`src/rtl/mux_pkg.sv`:
```
// rtl/mux_pkg.sv - shared mode encodings and default sizing for the arbitrated mux
package mux_pkg;

    typedef enum logic {
        MODE_FIXED = 1'b0,
        MODE_RR    = 1'b1
    } mode_e;

    localparam int DEF_N = 8;
    localparam int DEF_W = 8;

endpackage

```
`src/rtl/rr_arbiter.sv`:
```
// rtl/rr_arbiter.sv - fixed-priority / round-robin grant search over N requests
module rr_arbiter
    import mux_pkg::*;
#(
    parameter int N  = DEF_N,
    parameter int SW = $clog2(N)
) (
    input  logic [N-1:0]  req,
    input  logic [SW-1:0] ptr,
    input  logic          mode,
    input  logic          en,
    output logic [N-1:0]  grant,
    output logic [SW-1:0] idx
);

    logic [SW-1:0] base;
    logic [SW:0]   pos;
    logic          found;

    assign base = (mode_e'(mode) == MODE_RR) ? ptr : '0;

    // Walk upward from base, wrapping at N; the first set request wins.
    always_comb begin
        idx   = '0;
        found = 1'b0;
        pos   = '0;
        for (int i = 0; i < N; i++) begin
            pos = {1'b0, base} + (SW+1)'(i);
            if (pos >= (SW+1)'(N)) begin
                pos = pos - (SW+1)'(N);
            end
            if (!found && req[pos[SW-1:0]]) begin
                found = 1'b1;
                idx   = pos[SW-1:0];
            end
        end
    end

    always_comb begin
        grant = '0;
        if (en && found) begin
            grant[idx] = 1'b1;
        end
    end

endmodule

```
`src/rtl/arb_mux.sv`:
```
// rtl/arb_mux.sv - N-to-1 arbitrated mux with a single registered output stage
module arb_mux
    import mux_pkg::*;
#(
    parameter int N  = DEF_N,
    parameter int W  = DEF_W,
    parameter int SW = $clog2(N)
) (
    input  logic          clk,
    input  logic          rst_n,
    input  logic          mode,
    input  logic [N-1:0]  in_valid,
    input  logic [N*W-1:0] in_data,
    output logic [N-1:0]  in_ready,
    output logic          out_valid,
    input  logic          out_ready,
    output logic [W-1:0]  out_data,
    output logic [SW-1:0] out_sel
);

    logic [W-1:0]  ch_data [N];
    logic [N-1:0]  grant;
    logic [SW-1:0] gnt_idx;
    logic [SW-1:0] ptr;
    logic [SW-1:0] ptr_next;
    logic          load;
    logic          en;

    always_comb begin
        for (int k = 0; k < N; k++) begin
            ch_data[k] = in_data[k*W +: W];
        end
    end

    assign load = (!out_valid || out_ready) && (|in_valid);
    // Grants are suppressed during reset so no upstream word is consumed.
    assign en   = load && rst_n;

    rr_arbiter #(
        .N  (N),
        .SW (SW)
    ) u_arbiter (
        .req   (in_valid),
        .ptr   (ptr),
        .mode  (mode),
        .en    (en),
        .grant (grant),
        .idx   (gnt_idx)
    );

    assign in_ready = grant;
    assign ptr_next = (gnt_idx == SW'(N-1)) ? '0 : gnt_idx + 1'b1;

    always_ff @(posedge clk or negedge rst_n) begin
        if (!rst_n) begin
            out_valid <= 1'b0;
            out_data  <= '0;
            out_sel   <= '0;
            ptr       <= '0;
        end else if (load) begin
            out_valid <= 1'b1;
            out_data  <= ch_data[gnt_idx];
            out_sel   <= gnt_idx;
            if (mode_e'(mode) == MODE_RR) begin
                ptr <= ptr_next;
            end
        end else if (out_ready) begin
            out_valid <= 1'b0;
        end
    end

endmodule

```
`config.mk`:
```
export PLATFORM = ihp-sg13g2
export DESIGN_NAME = arb_mux
export DESIGN_NICKNAME = d
export VERILOG_FILES = /design/src/rtl/mux_pkg.sv /design/src/rtl/rr_arbiter.sv /design/src/rtl/arb_mux.sv
export SDC_FILE = /design/constraint.sdc
export NUM_CORES = 1
export LEC_CHECK = 0
export BUFFER_PORTS_ARGS = -buffer_cell sg13g2_buf_2
export CAP_MARGIN = 10
export CORE_MARGIN = 22
export CORE_UTILIZATION = 47
export DETAILED_ROUTE_END_ITERATION = 6
export MAX_ROUTING_LAYER = Metal4
export PLACE_DENSITY = 0.86
export SYNTH_ARGS = -nofsm -noshare
export SYNTH_HDL_FRONTEND = slang
export SYNTH_HIERARCHICAL = 1
export SYNTH_SLANG_ARGS = --single-unit
```
`constraint.sdc`:
```
create_clock -name clk -period 2.2 [get_ports clk]
set_input_delay 0.44 -clock clk [delete_from_list [all_inputs] [get_ports clk]]
set_output_delay 0.44 -clock clk [all_outputs]
set_load 0.02 [all_outputs]
```
==> flow_summary.yaml, run 1 <==
status:
  status: "finished, violations left"
  violations: "setup timing"
setup_path:
  cpPeakStageDelay_ns: 0.17
  path_common_cell: "a22oi_1"
  worstPathRequired_ns: 1.76
  cp_slowest_cell: "a22oi_1"
  worstRegToRegCells: 16
  timing.rr.start: "ptr[1]"
  path_cells: "buf_16, o21ai_1, buf_1, a22oi_1, buf_1, nand3_1, a22oi_1, a22oi_1, a21o_2, a221oi_1, and2_1, buf_8"
  path_buf_inv: 4
  cp_max_fo: 8
  worstSetupPathType: "in2out"
  end_kind: "output pin"
  crit_path_start: "mode"
  cp-start-kind: "input port"
  cp.arrival_ns: 1.99
  crit_family: "compound AO/OA/AOI/OAI gates"
  worst-path-stages: 12
synth:
  ys_warn_count: 4
  synthTopCellsByArea: "mux4_1 (20%), dfrbpq_1 (19%), mux2_1 (16%)"
  synth.most_common_cell: "mux2_1"
  synth_top_area_share_pct: 20.1
  synth_area_um2: 3780
  synth_commonest_cells: "mux2_1 (33), mux4_1 (20), a22oi_1 (15), dfrbpq_1 (15), inv_1 (14)"
  ys_seq_area_share_pct: 19.4
  syn_inst: 226
  yosysTopAreaCell: "mux4_1"
  synth_fp_nets: 302
  synth_seq_cells: 15
  avgSynthCellArea_um2: 16.7
  ys.flop_type: "dfrbpq_1"
  synth_cell_type_count: 36
power:
  max-vdd-ir-drop_v: 0.00754
  p_per_area_nw_per_um2: 618
  p_leak_nw: 185
  power.total_mw: 3.51
place:
  gp_congestion: 0.718
  place_inst: 379
  dpl.hpwl_mm: 10.2
  postPlaceCellArea_um2: 5090
  port_buffers: 95
  dp_slack_ns: -0.257
clock_tree:
  cts.clk_slew.worst_paths_ns: 0.03
  clk_latency_ns: 0.20
  cts_root_buf: "buf_4"
  cts.htree.levels: 2
  cts.path.max_buffers: 2
  ctsHoldBuffers: 0
  cts_buffers: 5
  cts_num_sinks: 15
  cts_tree: "done"
layout:
  nNetsFinal: 490
  drive_gt1_share_pct: 38.3
  post-route-util_pct: 73.3
  n_antenna_cell: 0
  post_layout_nonfiller_instances: 413
  n_fill_cell: 335
  multi_input_comb_area_um2: 2790
  area_growth_pct: 50.4
  design_area_um2: 5690
  register_area_um2: 740
timing:
  finClkSkew_ns: 0.0113
  setup_ws_ns: -0.226
  max_slew.worst_pin.slew_ns: 0.308
  setup_tns_ns: -2.22
  slew_headroom_pct: 87.7
  fin_hold_ws_ns: 0.321
  slew_viol_final: 0
  finalHoldViolations: 0
  rsz0062_at_grt: "true"
  period_needed_ns: 2.43
  max_freq_mhz: 412
  drv_fanout: 0
  fin_crit_sh_pct: 110
  setup_viol: 17
floorplan:
  die_w_um: 134
  num_io_pins: 96
  die-area_um2: 17900
  core_region_area_um2: 7760
  die_y_um: 134
  fp-row-count: 23
  start_util_pct: 48.7
  nWellTaps: 0
global_route:
  grt_pass1_wl_mm: 18.0
  grt_usage_pct: 12.7
  antenna_found_initial: 0
  grt_max_degree: 9
  grt_pass1_vias: 2566
  grt_overflow: 0
drt:
  drt_iter0_markers: 440
  final_antenna_net_count: 0
  vias_per_cell: 6.97
  via_count: 2877
  post_drt_wl_per_cell_um: 34.5
  route.detailed.drc: 0
  dr.pass1.iters: 5
  wl_mm: 14.3
hold_path:
  hp-start: "out_sel[2]"
  hold_path_depth: 1
  hold_path.class: "reg2reg"
flow_run:
  max_cap_viol_count: 0
==> kinds of logic (layout without fill, tap and decap cells) <==
logic type	Yosys count	count (layout)	synth area share, %
compound gates	38	38	11.3
xor+xnor	4	4	1.54
simple gates	84	84	21.5
flops	15	15	19.4
mux	56	56	37.6
buf+inv	29	216	8.68
==> registers in the layout, indices dropped and copies added (netlist names) <==
| signal | flops |
|---|---|
| out_data | 8 |
| out_sel | 3 |
| out_valid | 1 |
| ptr | 3 |
==> layout make-up <==
class,instances,area share (%)
clock inverters,1,0.0957
repair buffers,195,34.8
inverters,15,1.66
flip-flops and latches,15,13.0
clock buffers,5,1.28
multi-input cells,182,49.1
==> timing repair <==
item | CTS | global route
pin swaps | 20 | 28
setup buffers | 13 | 17
resized for setup | 18 | 24
setup endpoints to repair | 17 | 18
==> where the power goes <==
part	total, mW	internal, mW	switching (mW)
Sequential	0.621	0.549	0.0713
Clock	0.169	0.0849	0.0839
Combinational	2.72	1.59	1.14
==> final timing paths <==
kind | to | slack, ns
worst max register to register | out_data[5] | -0.15
worst min register to register | out_sel[2] | 0.32
worst max-delay path | in_ready[7] | -0.23
worst min-delay path | out_sel[2] | 0.32
max in group asynchronous | ptr[1] | 1.20
min in group asynchronous | out_sel[0] | 0.68
==> cell usage in the layout (no fill, tap or decap) <==
master	count
nor4_2	3
or2_1	1
or3_1	3
mux2_1	32
and3_1	10
mux4_1	20
nand2_1	10
mux2_2	4
and2_1	7
xnor2_1	1
xor2_1	3
inv_8	1
nor2_1	12
buf_8	11
and2_2	3
a21o_2	2
nand2_2	4
a21o_1	5
dfrbpq_2	3
inv_1	15
nor2_2	1
nor3_2	6
a221oi_1	4
nor2b_1	6
nand2b_1	1
a21oi_2	2
nand4_1	2
nor3_1	1
o21ai_1	7
a21oi_1	3
dfrbpq_1	12
nor2b_2	1
buf_1	74
and3_2	2
nand3_1	11
a22oi_1	15
buf_2	104
buf_16	5
buf_4	6
==> routing by layer <==
metal | vias to the layer above | track usage [%] | wire length [um] | part of all wire, %
Metal1 | 1266 | - | - | -
Metal2 | 1328 | 27.2 | 7720 | 54
Metal3 | 283 | 10.9 | 4470 | 31
Metal4 | 0 | 0.772 | 2080 | 15
Metal5 | - | - | 0 | 0
Power figures use the tool's default switching activity.
==> run 2: changes to the inputs <==
- BUFFER_PORTS_ARGS: -buffer_cell sg13g2_buf_2 -> -buffer_cell sg13g2_buf_1
- CORE_UTILIZATION: 47 -> 50
- SYNTH_HIERARCHICAL: 1 -> unset
==> flow_summary.yaml, run 2 <==
setup_path:
  r2r_end: "out_data[7]"
  worstSetupPathType: "in2out"
  cp.arrival_ns: 2.16
  worstRegToRegCells: 18
  cp-start-kind: "input port"
  cp_max_fo: 4
  worstPathRequired_ns: 1.76
  timing.rr.start: "ptr[1]"
  crit_path_start: "mode"
  end_kind: "output pin"
  r2r_slack_ns: -0.18
place:
  gp_congestion: 0.739
  port_buffers: 95
  dpl.hpwl_mm: 12.4
  postPlaceCellArea_um2: 6080
  place_inst: 576
global_route:
  grt_pass1_wl_mm: 24.1
  grt_max_degree: 9
  grt_usage_pct: 14.4
  grt_overflow: 0
  grt_pass1_vias: 3627
  antenna_found_initial: 0
power:
  max-vdd-ir-drop_v: 0.00829
  p_leak_nw: 238
  p_per_area_nw_per_um2: 593
timing:
  finalHoldViolations: 0
  fin_crit_sh_pct: 118
  setup_ws_ns: -0.403
  slew_viol_final: 0
  drv_fanout: 0
  finClkSkew_ns: 0.0112
  setup_viol: 16
  max_freq_mhz: 384
  setup_tns_ns: -4.52
  slew_headroom_pct: 87.9
  period_needed_ns: 2.60
  max_slew.worst_pin.slew_ns: 0.303
  rsz0062_at_grt: "true"
layout:
  final_cell_mix: "buf_1 (187), o21ai_1 (60), inv_1 (39), mux2_1 (37), buf_2 (25)"
  post-route-util_pct: 70.5
  drive_gt1_share_pct: 17.3
  area_growth_pct: 38.7
  largest_register_ffs: 8
  n_fill_cell: 453
  post_layout_nonfiller_instances: 602
  reg_top3: "out_data (8), out_sel (3), ptr (3)"
  nNetsFinal: 679
  regMostFlops: "out_data"
  n_antenna_cell: 0
  layout_commonest_cell: "buf_1"
  design_area_um2: 6850
synth:
  synth_seq_cells: 15
  synth_area_um2: 4940
  synth.most_common_cell: "o21ai_1"
  synth_cell_type_count: 34
  yosysTopAreaCell: "dfrbpq_1"
  synth_commonest_cells: "o21ai_1 (60), inv_1 (38), mux2_1 (38)"
  ys_seq_area_share_pct: 14.9
  syn_inst: 398
  synth_fp_nets: 474
  synthTopCellsByArea: "dfrbpq_1 (15%), mux2_1 (14%), o21ai_1 (11%)"
  ys_warn_count: 1
  synth_top_area_share_pct: 14.9
  ys.flop_type: "dfrbpq_1"
  avgSynthCellArea_um2: 12.4
clock_tree:
  cts_root_buf: "buf_4"
  cts_num_sinks: 15
  cts_tree: "done"
  cts_buffers: 5
  clk_latency_ns: 0.19
  ctsHoldBuffers: 0
  cts.clk_slew.worst_paths_ns: 0.03
  cts.path.max_buffers: 2
  cts.htree.levels: 2
hold_path:
  hp-start: "out_sel[2]"
  hold_path_depth: 2
  hold_path.class: "reg2reg"
  hold-path-endpoint: "out_sel[2]"
drt:
  route.detailed.drc: 0
  dr.pass1.iters: 5
  post_drt_wl_per_cell_um: 29.2
  wl_mm: 17.6
  via_count: 4091
  vias_per_cell: 6.80
  final_antenna_net_count: 0
  drt_iter0_markers: 595
floorplan:
  fp-row-count: 26
  die_w_um: 143
  core_region_area_um2: 9720
  die_y_um: 143
  num_io_pins: 96
  die-area_um2: 20600
  start_util_pct: 50.8
  nWellTaps: 0
status:
  violations: "setup timing"
  status: "finished, violations left"
flow_run:
  max_cap_viol_count: 0
run 2: cell count changes in the layout (fill, tap and decap cells not counted), sizes merged, moves of 5 or more:
| cell | change |
|---|---|
| inv | +23 |
| nand2 | +16 |
| a21o | +6 |
| and3 | -8 |
| mux4 | -15 |
| nand3 | -5 |
| a221oi | +6 |
| buf | +51 |
| nor3 | +18 |
| nand3b | +5 |
| a21oi | +20 |
| nor2 | +10 |
| o21ai | +53 |
| nand2b | +7 |
run 2: metrics by stage:
stage / power, mW / worst slack, ns / hold slack (ns)
6_report: 4.06 / -0.403 / 0.282
5_1_grt: 4.24 / -0.461 / 0.303
4_1_cts: 3.74 / -0.268 / 0.286
3_5_place_dp: 3.15 / -0.419 / 0.276
3_3_place_gp: 3.04 / -0.298 / 0.272
2_1_floorplan: 2.76 / -0.176 / 0.322
run 2: repair_timing:
action,CTS,global route
setup buffers,20,6
gates resized for setup,71,21
endpoints found under the setup margin,16,17
cloned,0,0
pin swaps,27,25
run 2: report_power, final:
part           internal, mW  switching (mW)
Sequential            0.547          0.0687
Combinational          1.61            1.68
Clock                0.0846          0.0706
Total                  2.24            1.82
run 2: layer usage:
layer,global-route usage (%),vias up,routed length (um)
Metal5,-,-,0
Metal4,1.24,0,2560
Metal3,13.9,417,6580
Metal2,28.4,1865,8410
Metal1,-,1809,-
run 2: cell type report:
cell class	count	area [um2]	area share, %
flip-flops and latches	15	737	10.8
inverters	38	207	3.02
clock inverters	1	5.44	0.0795
multi-input cells	297	3490	50.9
repair buffers	246	2340	34.2
clock buffers	5	72.6	1.06
run 2: how the worst max path moves through the flow:
stage	end	depth (start not counted)
floorplan	in_ready[0]	11
global placement	out_data[0]	15
detailed placement	out_data[0]	16
CTS	in_ready[7]	15
global route	in_ready[1]	18
finish	in_ready[1]	14
run 2: cell families (layout without fill, tap and decap cells):
kind of cell | Yosys count | in the layout | synth area share (%)
AND/OR/NAND/NOR | 127 | 127 | 23.1
multiplexers | 44 | 44 | 18.2
flip-flops | 15 | 15 | 14.9
AO/OA/AOI/OAI | 121 | 121 | 24.9
XOR/XNOR | 5 | 5 | 1.47
buffers and inverters | 86 | 290 | 17.4
run 2: worst max-delay path: stages:
cell and delay, ns:
buf_16 0.05, and2_1 0.12, buf_2 0.12, mux4_1 0.30
nand2_1 0.13, nand2_2 0.10, nor3_1 0.14, o21ai_1 0.09
buf_1 0.09, a21oi_2 0.10, nand3_1 0.14, buf_4 0.14
nor2_2 0.09, buf_2 0.12
==> run 3: changes to the inputs <==
- PLACE_DENSITY: 0.86 -> 0.83
- clock period: 2.2 -> 3.3 ns (I/O delays scaled with it)
==> flow_summary.yaml, run 3 (synthesis results as in run 2) <==
status:
  status: "completed"
hold_path:
  hold-path-endpoint: "out_sel[2]"
  hp-start: "out_sel[2]"
  hold_path_depth: 2
  hold_path.class: "reg2reg"
timing:
  max_freq_mhz: 318
  setup_tns_ns: 0
  setup_viol: 0
  finClkSkew_ns: 0.00860
  slew_headroom_pct: 85.0
  fin_crit_sh_pct: 95.4
  finalHoldViolations: 0
  max_slew.worst_pin.slew_ns: 0.376
  slew_viol_final: 0
  period_needed_ns: 3.15
  drv_fanout: 0
  rsz0062_at_grt: "false"
drt:
  dr.pass1.iters: 4
  post_drt_wl_per_cell_um: 24.8
  vias_per_cell: 6.32
  route.detailed.drc: 0
  wl_mm: 12.4
  drt_iter0_markers: 271
  wl_metal2_mm: 6.56
  dr_wl_metal4_um: 618
  final_antenna_net_count: 0
  via_count: 3145
  wl_metal3_mm: 5.20
layout:
  largest_register_ffs: 8
  area_growth_pct: 9.30
  layout_commonest_cell: "buf_1"
  reg_top3: "out_data (8), out_sel (3), ptr (3)"
  design_area_um2: 5400
  regMostFlops: "out_data"
  final_cell_mix: "buf_1 (141), o21ai_1 (60), inv_1 (39), mux2_1 (38), nand2_1 (27)"
  post-route-util_pct: 55.5
  drive_gt1_share_pct: 3.01
  nNetsFinal: 575
  n_antenna_cell: 0
clock_tree:
  cts.path.max_buffers: 2
  ctsHoldBuffers: 0
  clk_latency_ns: 0.19
  postCtsSetupBuffers: 0
  cts_num_sinks: 15
  cts_tree: "done"
  cts_root_buf: "buf_4"
  cts.htree.levels: 2
  ctsResizeCount: 0
  cts_buffers: 5
  cts.clk_slew.worst_paths_ns: 0.03
place:
  postPlaceCellArea_um2: 5320
  port_buffers: 95
  gp_congestion: 0.718
  dpl.hpwl_mm: 10.7
power:
  power.total_mw: 2.00
  p_leak_nw: 292
  max-vdd-ir-drop_v: 0.00250
  p_per_area_nw_per_um2: 371
setup_path:
  worstPathRequired_ns: 2.64
  crit_family: "simple AND/OR/NAND/NOR gates"
  timing.rr.start: "ptr[0]"
  end_kind: "output pin"
  worstRegToRegCells: 15
  cp-start-kind: "input port"
  r2r_end: "out_data[1]"
  cp_max_fo: 7
  path_common_cell: "buf_1"
  path_cells: "buf_1, buf_2, buf_1, and3_1, a21o_1, mux4_1, or2_1, nor3_1, o21ai_1, a21o_1, nand3_1, nor3_1, buf_1"
  cpPeakStageDelay_ns: 0.19
  r2r_slack_ns: 0.33
  cp_slowest_cell: "mux4_1"
  worstSetupPathType: "in2out"
  path_buf_inv: 4
  cp.arrival_ns: 2.49
global_route:
  grt_max_degree: 9
  antenna_found_initial: 0
  grt_pass1_vias: 3050
  grt_usage_pct: 11.1
  grt_overflow: 0
  grt_pass1_wl_mm: 18.8
floorplan:
  fp-row-count: 26
  core_region_area_um2: 9720
  die_y_um: 143
  die_w_um: 143
  num_io_pins: 96
  nWellTaps: 0
  die-area_um2: 20600
  start_util_pct: 50.8
flow_run:
  max_cap_viol_count: 0
[run 3: changes by cell type in the layout (fill, tap and decap cells not counted), sizes merged]
cell,previous run,this run
buf,251,147
[run 3: metal layers]
metal	share of wire, %	GRT usage, %
Metal4	5.0	0.164
Metal2	53	21.1
Metal3	42	11.8
Metal5	0	-
[run 3: cell type report]
class                           count  area (um2)
Multi-Input combinational cell    297        3340
Timing Repair Buffer              142        1030
Fill cell                         583        4320
Clock buffer                        5        72.6
Clock inverter                      1        5.44
Inverter                           38         207
Sequential cell                    15         735
[run 3: worst max-delay path by stage]
stage          cells after the start  slack (ns)  startpoint          end
2_1_floorplan                     12        0.40        mode  in_ready[7]
3_3_place_gp                      16        0.20        mode  out_data[0]
3_5_place_dp                      16        0.11        mode  out_data[0]
4_1_cts                           13        0.19        mode  in_ready[6]
5_1_grt                           12        0.05      ptr[0]  in_ready[6]
6_report                          13        0.15        mode  in_ready[6]
[run 3: through the flow]
stage               setup WS, ns  instances  hold slack, ns
floorplan                  0.403        398           0.322
global placement           0.197        492           0.272
detailed placement         0.108        492           0.282
CTS                        0.191        498           0.292
global route              0.0543        498           0.312
finish                     0.153        498           0.290
[run 3: power by group]
group | switching (mW) | internal [mW] | total (mW)
Combinational | 0.849 | 0.649 | 1.50
Clock | 0.0437 | 0.0563 | 0.100
Sequential | 0.0409 | 0.364 | 0.405
[run 3: worst min-delay path: stages, from the launching register on]
cell and delay [ns]:
dfrbpq_1 0.18, nand2_1 0.04, o21ai_1 0.04
